<file path="src/rtl/vote_session_ctrl_if.sv">
// Ballot handshake bundle between the ballot source (master) and vote_session_ctrl (slave).
interface vote_session_ctrl_if;
  logic       ballot_valid;
  logic       ballot_ready;
  logic [1:0] ballot_class;
  logic [4:0] ballot_id;
  logic       ballot_yes;

  modport master (
    output ballot_valid,
    output ballot_class,
    output ballot_id,
    output ballot_yes,
    input  ballot_ready
  );

  modport slave (
    input  ballot_valid,
    input  ballot_class,
    input  ballot_id,
    input  ballot_yes,
    output ballot_ready
  );
endinterface

</file>
<file path="src/rtl/vote_session_ctrl.sv">
// Weighted-vote session controller: collects one ballot per cycle, rejects duplicates and
// out-of-range voters, keeps core-ready yes vectors and a running tally, latches pass/fail.
module vote_session_ctrl #(
  parameter int THRESH     = 41,
  parameter int W_VIP      = 4,
  parameter int W_VVIP     = 16,
  parameter int AUTO_CLOSE = 1
) (
  input  logic                 i_clk,
  input  logic                 i_rst_n,
  input  logic                 i_start,
  input  logic                 i_close,
  vote_session_ctrl_if.slave   ballot,
  output logic [31:0]          o_np_vec,
  output logic [7:0]           o_vip_vec,
  output logic                 o_vvip_bit,
  output logic [6:0]           o_tally,
  output logic [5:0]           o_voted_cnt,
  output logic                 o_rej_err,
  output logic                 o_busy,
  output logic                 o_done,
  output logic                 o_result
);

  localparam int NUM_VOTERS = 41;

  typedef enum logic [1:0] {
    S_IDLE,
    S_OPEN,
    S_TALLY,
    S_DONE
  } state_t;

  state_t      r_state;
  state_t      w_next_state;
  logic        w_open_session;

  logic [31:0] r_np_vec;
  logic [7:0]  r_vip_vec;
  logic        r_vvip_bit;
  logic [31:0] r_np_voted;
  logic [7:0]  r_vip_voted;
  logic        r_vvip_voted;
  logic [6:0]  r_tally;
  logic [5:0]  r_voted_cnt;
  logic        r_rej_err;
  logic        r_result;

  logic        w_fire;
  logic        w_legal;
  logic        w_dup;
  logic        w_accept;
  logic        w_last_voter;

  // Range check and duplicate lookup for the ballot currently on the bus.
  always_comb begin
    w_legal = 1'b0;
    w_dup   = 1'b0;
    case (ballot.ballot_class)
      2'd0: begin
        w_legal = 1'b1;
        w_dup   = r_np_voted[ballot.ballot_id];
      end
      2'd1: begin
        w_legal = (ballot.ballot_id < 5'd8);
        w_dup   = r_vip_voted[ballot.ballot_id[2:0]];
      end
      2'd2: begin
        w_legal = (ballot.ballot_id == 5'd0);
        w_dup   = r_vvip_voted;
      end
      default: begin
        w_legal = 1'b0;
        w_dup   = 1'b0;
      end
    endcase
  end

  assign w_fire       = ballot.ballot_valid && (r_state == S_OPEN);
  assign w_accept     = w_fire && w_legal && !w_dup;
  assign w_last_voter = (AUTO_CLOSE != 0) && w_accept &&
                        (r_voted_cnt == 6'(NUM_VOTERS - 1));

  always_ff @(posedge i_clk or negedge i_rst_n) begin
    if (!i_rst_n) begin
      r_state <= S_IDLE;
    end else begin
      r_state <= w_next_state;
    end
  end

  // Close beats start in OPEN; a ballot in the closing cycle still lands before TALLY.
  always_comb begin
    w_next_state   = r_state;
    w_open_session = 1'b0;
    case (r_state)
      S_IDLE: begin
        if (i_start) begin
          w_next_state   = S_OPEN;
          w_open_session = 1'b1;
        end
      end
      S_OPEN: begin
        if (i_close || w_last_voter) begin
          w_next_state = S_TALLY;
        end
      end
      S_TALLY: begin
        w_next_state = S_DONE;
      end
      S_DONE: begin
        if (i_start) begin
          w_next_state   = S_OPEN;
          w_open_session = 1'b1;
        end
      end
      default: begin
        w_next_state = S_IDLE;
      end
    endcase
  end

  always_ff @(posedge i_clk or negedge i_rst_n) begin
    if (!i_rst_n) begin
      r_np_vec     <= '0;
      r_vip_vec    <= '0;
      r_vvip_bit   <= 1'b0;
      r_np_voted   <= '0;
      r_vip_voted  <= '0;
      r_vvip_voted <= 1'b0;
      r_tally      <= '0;
      r_voted_cnt  <= '0;
      r_rej_err    <= 1'b0;
      r_result     <= 1'b0;
    end else begin
      r_rej_err <= w_fire && !w_accept;
      if (w_open_session) begin
        r_np_vec     <= '0;
        r_vip_vec    <= '0;
        r_vvip_bit   <= 1'b0;
        r_np_voted   <= '0;
        r_vip_voted  <= '0;
        r_vvip_voted <= 1'b0;
        r_tally      <= '0;
        r_voted_cnt  <= '0;
        r_result     <= 1'b0;
      end else if (r_state == S_TALLY) begin
        r_result <= (r_tally >= 7'(THRESH));
      end else if (w_accept) begin
        r_voted_cnt <= r_voted_cnt + 6'd1;
        case (ballot.ballot_class)
          2'd0: begin
            r_np_voted[ballot.ballot_id] <= 1'b1;
            if (ballot.ballot_yes) begin
              r_np_vec[ballot.ballot_id] <= 1'b1;
              r_tally                    <= r_tally + 7'd1;
            end
          end
          2'd1: begin
            r_vip_voted[ballot.ballot_id[2:0]] <= 1'b1;
            if (ballot.ballot_yes) begin
              r_vip_vec[ballot.ballot_id[2:0]] <= 1'b1;
              r_tally                          <= r_tally + 7'(W_VIP);
            end
          end
          2'd2: begin
            r_vvip_voted <= 1'b1;
            if (ballot.ballot_yes) begin
              r_vvip_bit <= 1'b1;
              r_tally    <= r_tally + 7'(W_VVIP);
            end
          end
          default: begin
          end
        endcase
      end
    end
  end

  assign ballot.ballot_ready = (r_state == S_OPEN);
  assign o_busy              = (r_state == S_OPEN) || (r_state == S_TALLY);
  assign o_done              = (r_state == S_DONE);
  assign o_np_vec            = r_np_vec;
  assign o_vip_vec           = r_vip_vec;
  assign o_vvip_bit          = r_vvip_bit;
  assign o_tally             = r_tally;
  assign o_voted_cnt         = r_voted_cnt;
  assign o_rej_err           = r_rej_err;
  assign o_result            = r_result;

endmodule
</file>
<file path="src/flat_wrapper.sv">
// flat-port wrapper written by rule: the top's interface ports become plain ports
module vote_session_ctrl_flat 
#(
  parameter int THRESH     = 41,
  parameter int W_VIP      = 4,
  parameter int W_VVIP     = 16,
  parameter int AUTO_CLOSE = 1
)
  (i_clk, i_rst_n, i_start, i_close, o_np_vec, o_vip_vec, o_vvip_bit, o_tally, o_voted_cnt, o_rej_err, o_busy, o_done, o_result, ballot_ballot_valid, ballot_ballot_class, ballot_ballot_id, ballot_ballot_yes, ballot_ballot_ready);
  vote_session_ctrl_if ballot_i ();
  input  logic i_clk;
  input  logic i_rst_n;
  input  logic i_start;
  input  logic i_close;
  output logic [31:0] o_np_vec;
  output logic [7:0] o_vip_vec;
  output logic o_vvip_bit;
  output logic [6:0] o_tally;
  output logic [5:0] o_voted_cnt;
  output logic o_rej_err;
  output logic o_busy;
  output logic o_done;
  output logic o_result;
  input wire logic [$bits(ballot_i.ballot_valid)-1:0] ballot_ballot_valid;
  input wire logic [$bits(ballot_i.ballot_class)-1:0] ballot_ballot_class;
  input wire logic [$bits(ballot_i.ballot_id)-1:0] ballot_ballot_id;
  input wire logic [$bits(ballot_i.ballot_yes)-1:0] ballot_ballot_yes;
  output wire logic [$bits(ballot_i.ballot_ready)-1:0] ballot_ballot_ready;
  assign ballot_i.ballot_valid = ballot_ballot_valid;
  assign ballot_i.ballot_class = ballot_ballot_class;
  assign ballot_i.ballot_id = ballot_ballot_id;
  assign ballot_i.ballot_yes = ballot_ballot_yes;
  assign ballot_ballot_ready = ballot_i.ballot_ready;
  vote_session_ctrl #(.THRESH(THRESH), .W_VIP(W_VIP), .W_VVIP(W_VVIP), .AUTO_CLOSE(AUTO_CLOSE)) u_core (.i_clk(i_clk), .i_rst_n(i_rst_n), .i_start(i_start), .i_close(i_close), .ballot(ballot_i), .o_np_vec(o_np_vec), .o_vip_vec(o_vip_vec), .o_vvip_bit(o_vvip_bit), .o_tally(o_tally), .o_voted_cnt(o_voted_cnt), .o_rej_err(o_rej_err), .o_busy(o_busy), .o_done(o_done), .o_result(o_result));
endmodule
</file>
<file path="config.mk">
export PLATFORM = asap7
export DESIGN_NAME = vote_session_ctrl_flat
export DESIGN_NICKNAME = d
export VERILOG_FILES = /design/src/rtl/vote_session_ctrl_if.sv /design/src/rtl/vote_session_ctrl.sv /design/src/flat_wrapper.sv
export SDC_FILE = /design/constraint.sdc
export NUM_CORES = 1
export LEC_CHECK = 0
export BUFFER_PORTS_ARGS = -buffer_cell BUFx2_ASAP7_75t_R
export CAP_MARGIN = 20
export CELL_PAD_IN_SITES_DETAIL_PLACEMENT = 0
export CELL_PAD_IN_SITES_GLOBAL_PLACEMENT = 2
export CORE_ASPECT_RATIO = 1.25
export CORE_MARGIN = 2
export CORE_UTILIZATION = 40
export CORNER = BC
export CTS_CLUSTER_SIZE = 30
export DETAILED_ROUTE_END_ITERATION = 8
export PLACE_DENSITY_LB_ADDON = 0.1
export SYNTH_ARGS = -nofsm -noshare
export SYNTH_HDL_FRONTEND = slang
export SYNTH_SLANG_ARGS = --single-unit
</file>
<file path="constraint.sdc">
# times in ps, capacitances in fF
create_clock -name i_clk -period 290 [get_ports i_clk]
set_clock_uncertainty 5 [all_clocks]
set_input_delay 29 -clock i_clk [delete_from_list [all_inputs] [get_ports i_clk]]
set_output_delay 29 -clock i_clk [all_outputs]
set_load 2 [all_outputs]
</file>
==> summary.md, run 1 <==
| Metric | Value |
|---|---|
| Overall Global Routing Usage | `7.03%` |
| First-pass DRT Iterations | `4` |
| Final setup TNS | `0 ps` |
| Clk Latency, worst-skew pair | `51 ps` |
| Top-level I/O count | `72` |
| Final WL | `1910 µm` |
| Clock-pin slew on the worst setup and hold paths | `24 ps` |
| Area Growth Syn to Fin | `19.8%` |
| H-Tree Depth | `3` |
| Clk pwr share | `30.9%` |
| Width of the die | `16.6 µm` |
| I/O Buffers | `71` |
| Setup CP Type | `reg2reg` |
| M2 Resource Use GR | `15.7%` |
| Seq/Total Area, Yosys | `47.1%` |
| CP Data Arrival Time | `307 ps` |
| Initial Utilization | `41.4%` |
| Nets@finish | `729` |
| First-pass GRT wire length | `2960 µm` |
| Max FO, Critical Path | `13` |
| Yosys warnings | `1` |
| GRT Max-Usage Layer | `M2` |
| DRT iter0 DRCs | `111` |
| DP HPWL | `1390 µm` |
| Global routing usage on M3 | `14.5%` |
| Yosys cell types | `40` |
| Grt ovf | `0` |
| Synth area leaders | `DFFASRHQNx1, OAI22x1, AOI21x1, OR3x1, INVx1` |
| Post-synth top flop | `DFFASRHQNx1` |
| Via-to-Cell Ratio | `6.84` |
| Grt M4 use | `2.11%` |
| Sw Ratio | `45.8%` |
| Max-cap viol count | `0` |
| ANT nets after route | `0` |
| F_max | `3.61 GHz` |
| Total CTS buffers | `9` |
| Rel. slew slack | `61.4%` |
| Comb pwr share | `38.1%` |
| Post-layout util | `49.5%` |
| DRC violations left | `0` |
| # diodes | `0` |
| Vias | `5,711` |
| Status | `finished clean` |
| CTS Buffer Depth | `2` |
| TritonCTS clock tree | `built` |
| Core ar. | `193 µm²` |
| Final Hold Fails | `0` |
| Routed len/inst | `2.29 µm` |
| Min cycle time layout | `277 ps` |
| Leading area contributor after synthesis | `DFFASRHQNx1` |
| Critical path launch point type | `flip-flop` |
| Ys async rst share | `100%` |
| Pwr/cell area | `11,000 nW/µm²` |
| Internal Power | `0.571 mW` |
| Slew Limit Fails | `0` |
| Clk sink count | `99` |
| Yosys top cell area share | `47.1%` |
| Share of cells above drive strength 1 | `29.4%` |
| Largest net degree at the start of global routing | `51` |
| Mapped Cells | `536` |
| Syn avg cell area | `0.149 µm²` |
| Critical Path RT | `320 ps` |
| Vias in the first global route | `5,239` |
| Post-Syn Area | `79.7 µm²` |
| Psw | `0.484 mW` |
| Die ar. | `329 µm²` |
| Seq cells post-synth | `99` |
| CP Capture Type | `flip-flop` |
| Sequential Power Share | `31.0%` |
| R2r endpoint | `u_core.r_np_voted[9]` |
| Die height | `19.8 µm` |
| Worst R2R Setup Slack | `13 ps` |
| Gpl congestion | `0.560` |
| Reg2Reg Depth | `8` |
| Final setup vio count | `0` |
| Root Driver | `BUFx4` |
| Final Cycle Share | `95.4%` |
| HP Class | `in2async` |
| Rows | `57` |
| Critical R2R Launch | `u_core.r_np_voted[31]` |
| Worst-case vdd ir drop | `3550 µV` |
| Pleak | `43.5 nW` |
| Worst slew pin tran | `124 ps` |
| Unrepaired setup endpoints after global routing | `no` |
-- kinds of logic after synthesis --
family	synth area share (%)
adder cells (fa/ha/maj)	0.165
AO/OA/AOI/OAI	25.3
flip-flops	47.1
AND/OR/NAND/NOR	17.9
buffers and inverters	9.33
XOR/XNOR	0.201
other	0.0549
-- worst max-delay path, stage by stage (launching register included) --
cell         delay (ps)
DFFASRHQNx1          53
NAND2x1               8
OA211x2              27
OR3x1                22
AO222x2              33
OR4x1                40
BUFx6f               22
OR2x2                30
OAI22x1              17
-- cells in the mapped netlist (all sizes together) (2+ instances only) --
library cell / instances
OA211: 12
NAND2: 19
OA21: 20
NOR3: 5
NAND3: 2
AOI211: 3
INV: 86
AO31: 4
OR4: 14
AO221: 2
BUF: 44
AND4: 2
OAI22: 42
NOR2: 20
AOI221: 2
AO211: 2
OA31: 5
OR5: 3
AND2: 14
AND5: 2
DFFASRHQN: 99
AOI21: 36
OR3: 47
OR2: 15
AND3: 9
AO21: 9
OAI21: 10
-- power groups by stage --
stage / logic, mW / clock network, mW / registers (mW)
CTS: 0.406 / 0.333 / 0.328
finish: 0.402 / 0.326 / 0.327
global placement: 0.398 / 0 / 0.337
global route: 0.422 / 0.346 / 0.329
floorplan: 0.317 / 0 / 0.337
detailed placement: 0.400 / 0 / 0.338
-- placed cells by master (no fill, tap or decap), drive strengths merged, types with 3 or more instances in the layout --
| cell | Yosys | final |
|---|---|---|
| OR2 | 15 | 15 |
| AO21 | 9 | 9 |
| INV | 86 | 89 |
| OAI22 | 42 | 42 |
| AND3 | 9 | 9 |
| OA31 | 5 | 5 |
| AOI211 | 3 | 3 |
| BUF | 44 | 126 |
| AND2 | 14 | 14 |
| NOR3 | 5 | 5 |
| OR4 | 14 | 14 |
| OAI21 | 10 | 10 |
| DFFASRHQN | 99 | 99 |
| OA21 | 20 | 20 |
| OA211 | 12 | 12 |
| TIEHI | 1 | 99 |
| OR3 | 47 | 47 |
| AO31 | 4 | 4 |
| OR5 | 3 | 3 |
| NAND2 | 19 | 19 |
| AOI21 | 36 | 36 |
| NOR2 | 20 | 20 |
-- sequential cells by signal, summed over array words and instances, names as in the netlist --
name and cells:
u_core.o_rej_err 1, u_core.o_result 1, u_core.o_tally 7, u_core.r_np_voted 32, u_core.o_vvip_bit 1, u_core.o_np_vec 32
u_core.o_voted_cnt 6, u_core.r_vip_voted 8, u_core.r_vvip_voted 1, u_core.r_state 2, u_core.o_vip_vec 8
-- repair_timing --
item                                    CTS  global route
hold buffers                              7             0
setup buffers                             0             0
hold endpoints to repair                 24             0
gates resized for setup                   0             0
endpoints found under the setup margin    0             0
-- area by class of cell --
cell class                 count  area, µm²
clock inverter                 5      0.919
inverter                      86       3.81
timing repair buffer         115       9.45
sequential                    99       37.5
multi-input combinational    306       34.8
fill                        1041       97.3
tap                          114       3.32
tie                           99       4.33
clock buffer                  11       1.39
-- per-stage QoR --
stage / worst slack, ps / area, µm² / hold slack [ps] / cells / power [mW]
after floorplan: 37.6 / 84.0 / 7.10 / 634 / 0.654
after global placement: 4.00 / 92.7 / 33.5 / 812 / 0.736
after detailed placement: 0.591 / 92.7 / 33.4 / 812 / 0.737
after CTS: 16.3 / 95.5 / 2.70 / 835 / 1.07
after global routing: 8.01 / 95.5 / 1.44 / 835 / 1.10
final: 13.3 / 95.5 / 0.492 / 835 / 1.05
-- worst max-delay path by stage --
stage	startpoint	endpoint	cells after the start
3_5_place_dp	ballot_ballot_id[1]	u_core.r_np_voted[9]	10
5_1_grt	u_core.r_np_voted[31]	u_core.r_np_voted[9]	8
2_1_floorplan	ballot_ballot_id[3]	u_core.o_np_vec[3]	10
4_1_cts	u_core.r_np_voted[31]	u_core.r_np_voted[9]	8
3_3_place_gp	ballot_ballot_id[1]	u_core.r_np_voted[10]	10
6_report	u_core.r_np_voted[31]	u_core.r_np_voted[9]	8
-- routing by layer --
layer / wire length, µm / up-vias
M3: 965 / 245
M6: 0 / 0
M5: 47 / 0
M1: - / 2090
M7: 0 / -
M2: 753 / 3334
M4: 144 / 42
No activity file was read; power rests on OpenSTA's default activity.
==> run 2, diff against run 1 <==
CELL_PAD_IN_SITES_DETAIL_PLACEMENT = 1   (was 0)
CELL_PAD_IN_SITES_GLOBAL_PLACEMENT = 1   (was 2)
MAX_ROUTING_LAYER = M5   (was not set)
==> run 2 against run 1 <==
  * Worst setup slack worse by 3.6 ps
  * Routed wire length is 4.1% higher
  * Fmax is 1.3% lower
  * Largest power group unchanged
==> summary.md, run 2 (same netlist as run 1, synthesis figures left out) <==
| Metric | Value |
|---|---|
| Rows | `57` |
| Rel. slew slack | `61.3%` |
| Hold Path Sink | `u_core.r_vvip_voted` |
| I/O Buffers | `71` |
| Status | `finished clean` |
| Root Driver | `BUFx4` |
| Vias | `5,655` |
| Nets@finish | `721` |
| Final Cycle Share | `96.6%` |
| Max FO, Critical Path | `22` |
| First-pass GRT wire length | `3060 µm` |
| Clk sink count | `99` |
| Width of the die | `16.6 µm` |
| Via-to-Cell Ratio | `6.84` |
| Top-level I/O count | `72` |
| Max layer used | `M5` |
| Hold Startpoint | `ballot_ballot_class[0]` |
| Initial Utilization | `41.4%` |
| DP HPWL | `1460 µm` |
| Routed len/inst | `2.41 µm` |
| Worst-case vdd ir drop | `3770 µV` |
| Clock-pin slew on the worst setup and hold paths | `26 ps` |
| Wl on M2 | `752 µm` |
| Slew Limit Fails | `0` |
| Slowest-stage cell, CP | `DFFASRHQNx1` |
| Placed cell count | `804` |
| Post-layout util | `49.1%` |
| R2r endpoint | `u_core.o_np_vec[2]` |
| Delay-heaviest family, CP | `simple AND/OR/NAND/NOR gates` |
| Critical path launch point type | `flip-flop` |
| Overall Global Routing Usage | `9.56%` |
| Pleak | `42.6 nW` |
| Core ar. | `193 µm²` |
| Filler cells | `1,277` |
| First-pass DRT Iterations | `4` |
| DRC violations left | `0` |
| Final Hold Fails | `0` |
| Worst slack, placed | `-2.68 ps` |
| Setup CP Type | `reg2reg` |
| Buf/Inv on CP | `2` |
| Wire length on M4 | `147 µm` |
| CP Cell Sequence | `NAND2x1 > OA211x2 > OR3x1 > AO222x2 > OR4x1 > BUFx6f > OR3x1 > BUFx6f > OAI22x1` |
| Non-filler cells, final | `827` |
| Die height | `19.8 µm` |
| F_max | `3.57 GHz` |
| Clk Latency, worst-skew pair | `52 ps` |
| Area Growth Syn to Fin | `18.8%` |
| Gpl congestion | `0.669` |
| Pwr/cell area | `11,200 nW/µm²` |
| H-Tree Depth | `3` |
| Critical R2R Launch | `u_core.r_np_voted[6]` |
| Max incr delay on CP | `52 ps` |
| Routed wl M3 | `1030 µm` |
| Commonest non-fill, non-tap cells in the layout | `DFFASRHQNx1, TIEHIx1, INVx1` |
| DRT iter0 DRCs | `175` |
| Total CTS buffers | `9` |
| Die ar. | `329 µm²` |
| Final Worst Setup Slack | `9.73 ps` |
| Min cycle time layout | `280 ps` |
| CP Capture Type | `flip-flop` |
| Unrepaired setup endpoints after global routing | `no` |
| # diodes | `0` |
| Worst slew pin tran | `124 ps` |
| Worst Hold Path Cells | `3` |
| TritonCTS clock tree | `built` |
| Final WL | `1990 µm` |
| ANT nets after route | `0` |
| HP Class | `in2reg` |
| Worst R2R Setup Slack | `10 ps` |
| Critical Path RT | `323 ps` |
| Reg2Reg Depth | `9` |
| Overall power | `1.06 mW` |
| Largest net degree at the start of global routing | `34` |
| CTS Buffer Depth | `2` |
| Vias in the first global route | `5,398` |
| Final setup vio count | `0` |
| Max-cap viol count | `0` |
| Grt ovf | `0` |
| Share of cells above drive strength 1 | `28.6%` |
| CP Data Arrival Time | `314 ps` |
==> run 2: changes by cell type in the layout (fill, tap and decap cells not counted), sizes merged <==
cell / change
BUF: -9
INV: +1
==> run 2: final cells by class <==
| class | count | area, µm² | area share [%] |
|---|---|---|---|
| Timing Repair Buffer | 107 | 8.69 | 9.17 |
| Clock buffer | 10 | 1.15 | 1.22 |
| Tie cell | 99 | 4.33 | 4.57 |
| Tap cell | 114 | 3.32 | 3.51 |
| Clock inverter | 6 | 1.09 | 1.15 |
| Sequential cell | 99 | 37.5 | 39.6 |
| Inverter | 86 | 3.81 | 4.02 |
| Multi-Input combinational cell | 306 | 34.8 | 36.7 |
==> run 2: timing repair <==
action | 4_1_cts | 5_1_grt
hold endpoints to repair | 33 | 1
hold buffers | 6 | 1
endpoints found under the setup margin | 0 | 0
setup buffers | 0 | 0
gates resized for setup | 0 | 0
==> run 2: power by group <==
group,switching (mW),total [mW],internal (mW)
sequential,0.0142,0.328,0.314
clock,0.201,0.319,0.118
combinational,0.284,0.411,0.127
total,0.499,1.06,0.559
==> run 2: worst max-delay path by stage <==
stage,slack [ps],to,start,cells after the start
2_1_floorplan,38,u_core.o_np_vec[3],ballot_ballot_id[3],10
3_3_place_gp,0.5,u_core.o_np_vec[5],ballot_ballot_id[1],11
3_5_place_dp,-3,u_core.o_np_vec[5],ballot_ballot_id[1],10
4_1_cts,19,u_core.o_np_vec[2],u_core.r_np_voted[6],9
5_1_grt,5,u_core.o_np_vec[6],u_core.r_np_voted[6],9
6_report,10,u_core.o_np_vec[2],u_core.r_np_voted[6],9
==> run 2: per-stage QoR <==
stage | hold WS (ps) | TNS (ps) | cell area [µm²]
floorplan | 7.10 | 0 | 84.0
global placement | 33.5 | 0 | 92.0
detailed placement | 33.6 | -23.1 | 92.0
CTS | 1.75 | 0 | 94.6
global route | 2.39 | 0 | 94.7
finish | 4.59 | 0 | 94.7
==> run 2: worst min-delay path: cells and delay by family <==
family	cells	cell delay, ps
compound gates	1	7
simple gates	1	17
buf+inv	1	19
==> run 2: per-layer routing <==
layer | track usage (%) | up-vias
M2 | 15.5 | 3260
M3 | 15.7 | 276
M4 | 2.58 | 45
M1 | - | 2074
M6 | - | 0
M5 | 1.77 | 0
M7 | - | -
==> run 3, diff against run 2 <==
CTS_BUF_LIST = BUFx2_ASAP7_75t_R   (was not set)
GPL_TIMING_DRIVEN = 0   (was not set)
==> run 3 against run 2 <==
  * Routed wire length increased by 4.6%
  * Largest cell class unchanged
  * Total power is 4.1% lower
  * Register-to-register slack gained 2 ps
==> summary.md, run 3 (same netlist as run 1, synthesis figures left out) <==
| Metric | Value |
|---|---|
| Critical Path RT | `325 ps` |
| TritonCTS clock tree | `built` |
| Overall Global Routing Usage | `9.95%` |
| Initial Utilization | `41.4%` |
| Worst R2R Setup Slack | `12 ps` |
| Final Hold Fails | `0` |
| First-pass DRT Iterations | `4` |
| Slew Limit Fails | `0` |
| Largest net degree at the start of global routing | `43` |
| Worst-case vdd ir drop | `2900 µV` |
| Width of the die | `16.6 µm` |
| Filler cells | `1,285` |
| Nets@finish | `736` |
| Share of cells above drive strength 1 | `30.1%` |
| Leading cell type in the layout, fill and taps excluded | `BUFx2` |
| # diodes | `0` |
| Clk Latency, worst-skew pair | `56 ps` |
| Total CTS buffers | `9` |
| Clk sink count | `99` |
| Final setup TNS | `0 ps` |
| Grt ovf | `0` |
| ANT nets after route | `0` |
| Min cycle time layout | `278 ps` |
| Clock-pin slew on the worst setup and hold paths | `41 ps` |
| Unrepaired setup endpoints after global routing | `no` |
| Rel. slew slack | `70.5%` |
| DP HPWL | `1530 µm` |
| I/O Buffers | `65` |
| Pleak | `43.0 nW` |
| Critical R2R Launch | `u_core.r_np_voted[6]` |
| Core ar. | `193 µm²` |
| Area Growth Syn to Fin | `19.6%` |
| Vias | `5,810` |
| Final setup vio count | `0` |
| Worst slack, placed | `-2.57 ps` |
| Pwr/cell area | `10,600 nW/µm²` |
| CP Capture Type | `flip-flop` |
| Gates resized, CTS repair | `0` |
| Via-to-Cell Ratio | `6.90` |
| DRC violations left | `0` |
| First-pass GRT wire length | `3160 µm` |
| Reg2Reg Depth | `9` |
| Die ar. | `329 µm²` |
| CTS Buffer Depth | `2` |
| Final Cycle Share | `95.8%` |
| Max-cap viol count | `0` |
| H-Tree Depth | `3` |
| CP startpoint | `u_core.r_np_voted[6]` |
| DRT iter0 DRCs | `101` |
| Root Driver | `BUFx2` |
| Final Worst Setup Slack | `12.2 ps` |
| R2r endpoint | `u_core.o_np_vec[17]` |
| Final WL | `2080 µm` |
| Status | `finished clean` |
| Gpl congestion | `0.626` |
| Setup CP Type | `reg2reg` |
| Die height | `19.8 µm` |
| CP endpoint | `u_core.o_np_vec[17]` |
| Commonest non-fill, non-tap cells in the layout | `BUFx2, DFFASRHQNx1, TIEHIx1` |
| Vias in the first global route | `5,540` |
| Worst slew pin tran | `94.5 ps` |
| Critical path launch point type | `flip-flop` |
| CP Data Arrival Time | `313 ps` |
| Max FO, Critical Path | `10` |
| Rows | `57` |
| Routed len/inst | `2.47 µm` |
| Area after DPL | `92.7 µm²` |
| Top-level I/O count | `72` |
| Finished Cell Area | `95.3 µm²` |
| HP Class | `in2reg` |
| F_max | `3.60 GHz` |
run 3: cell count changes in the layout (fill, tap and decap cells not counted), sizes merged:
cell and delta:
BUF +14, INV +1
run 3: worst min-delay path by stage:
stage	startpoint	endpoint	cells past startpoint
6_report	ballot_ballot_yes	u_core.o_tally[5]	4
5_1_grt	ballot_ballot_yes	u_core.o_tally[5]	4
3_3_place_gp	u_core.r_np_voted[14]	u_core.r_np_voted[14]	1
3_5_place_dp	u_core.o_np_vec[8]	u_core.o_np_vec[8]	1
2_1_floorplan	i_rst_n	u_core.o_np_vec[0]	0
4_1_cts	ballot_ballot_yes	u_core.o_tally[5]	4
run 3: critical path, stage by stage, from the launching register on:
cell and delay (ps):
DFFASRHQNx1 53, NAND2x1 7, OA211x2 29, OR3x1 21, AO222x2 35, OR4x1 27, BUFx3 19, BUFx3 23
OR3x1 26, AOI21x1 10
run 3: cell type report:
cell class | count | area [µm²] | share of cell area (%)
Tie cell | 99 | 4.33 | 4.54
Tap cell | 114 | 3.32 | 3.49
Clock buffer | 9 | 0.656 | 0.688
Multi-Input combinational cell | 306 | 34.7 | 36.4
Sequential cell | 99 | 37.5 | 39.4
Clock inverter | 7 | 1.14 | 1.19
Timing Repair Buffer | 78 | 6.20 | 6.50
Buffer | 44 | 3.63 | 3.81
Inverter | 86 | 3.81 | 3.99
run 3: metal layers:
metal / wire length [µm] / part of all wire [%] / track usage (%)
M7: 0 / 0 / -
M6: 0 / 0 / -
M5: 59 / 2.8 / 1.91
M4: 151 / 7.3 / 2.47
M3: 1100 / 53 / 16.7
M2: 772 / 37 / 15.8
run 3: power by group:
part,switching (mW),internal (mW)
logic,0.291,0.128
clock network,0.203,0.0658
registers,0.0132,0.314
run 3: repair_timing:
action | in CTS | in global routing
setup endpoints to repair | 0 | 8
endpoints found under the hold margin | 23 | 0
setup buffers | 0 | 1
hold buffers | 10 | 0
run 3: metrics by stage:
step / cells / utilization, % / hold slack, ps / total power, mW
floorplan: 634 / - / 7.10 / 0.654
global placement: 813 / 47.8 / 33.4 / 0.742
detailed placement: 815 / 48.1 / 33.8 / 0.750
CTS: 841 / 49.4 / 2.39 / 1.02
global route: 842 / 49.4 / 0.852 / 1.06
finish: 842 / 49.4 / 4.16 / 1.01
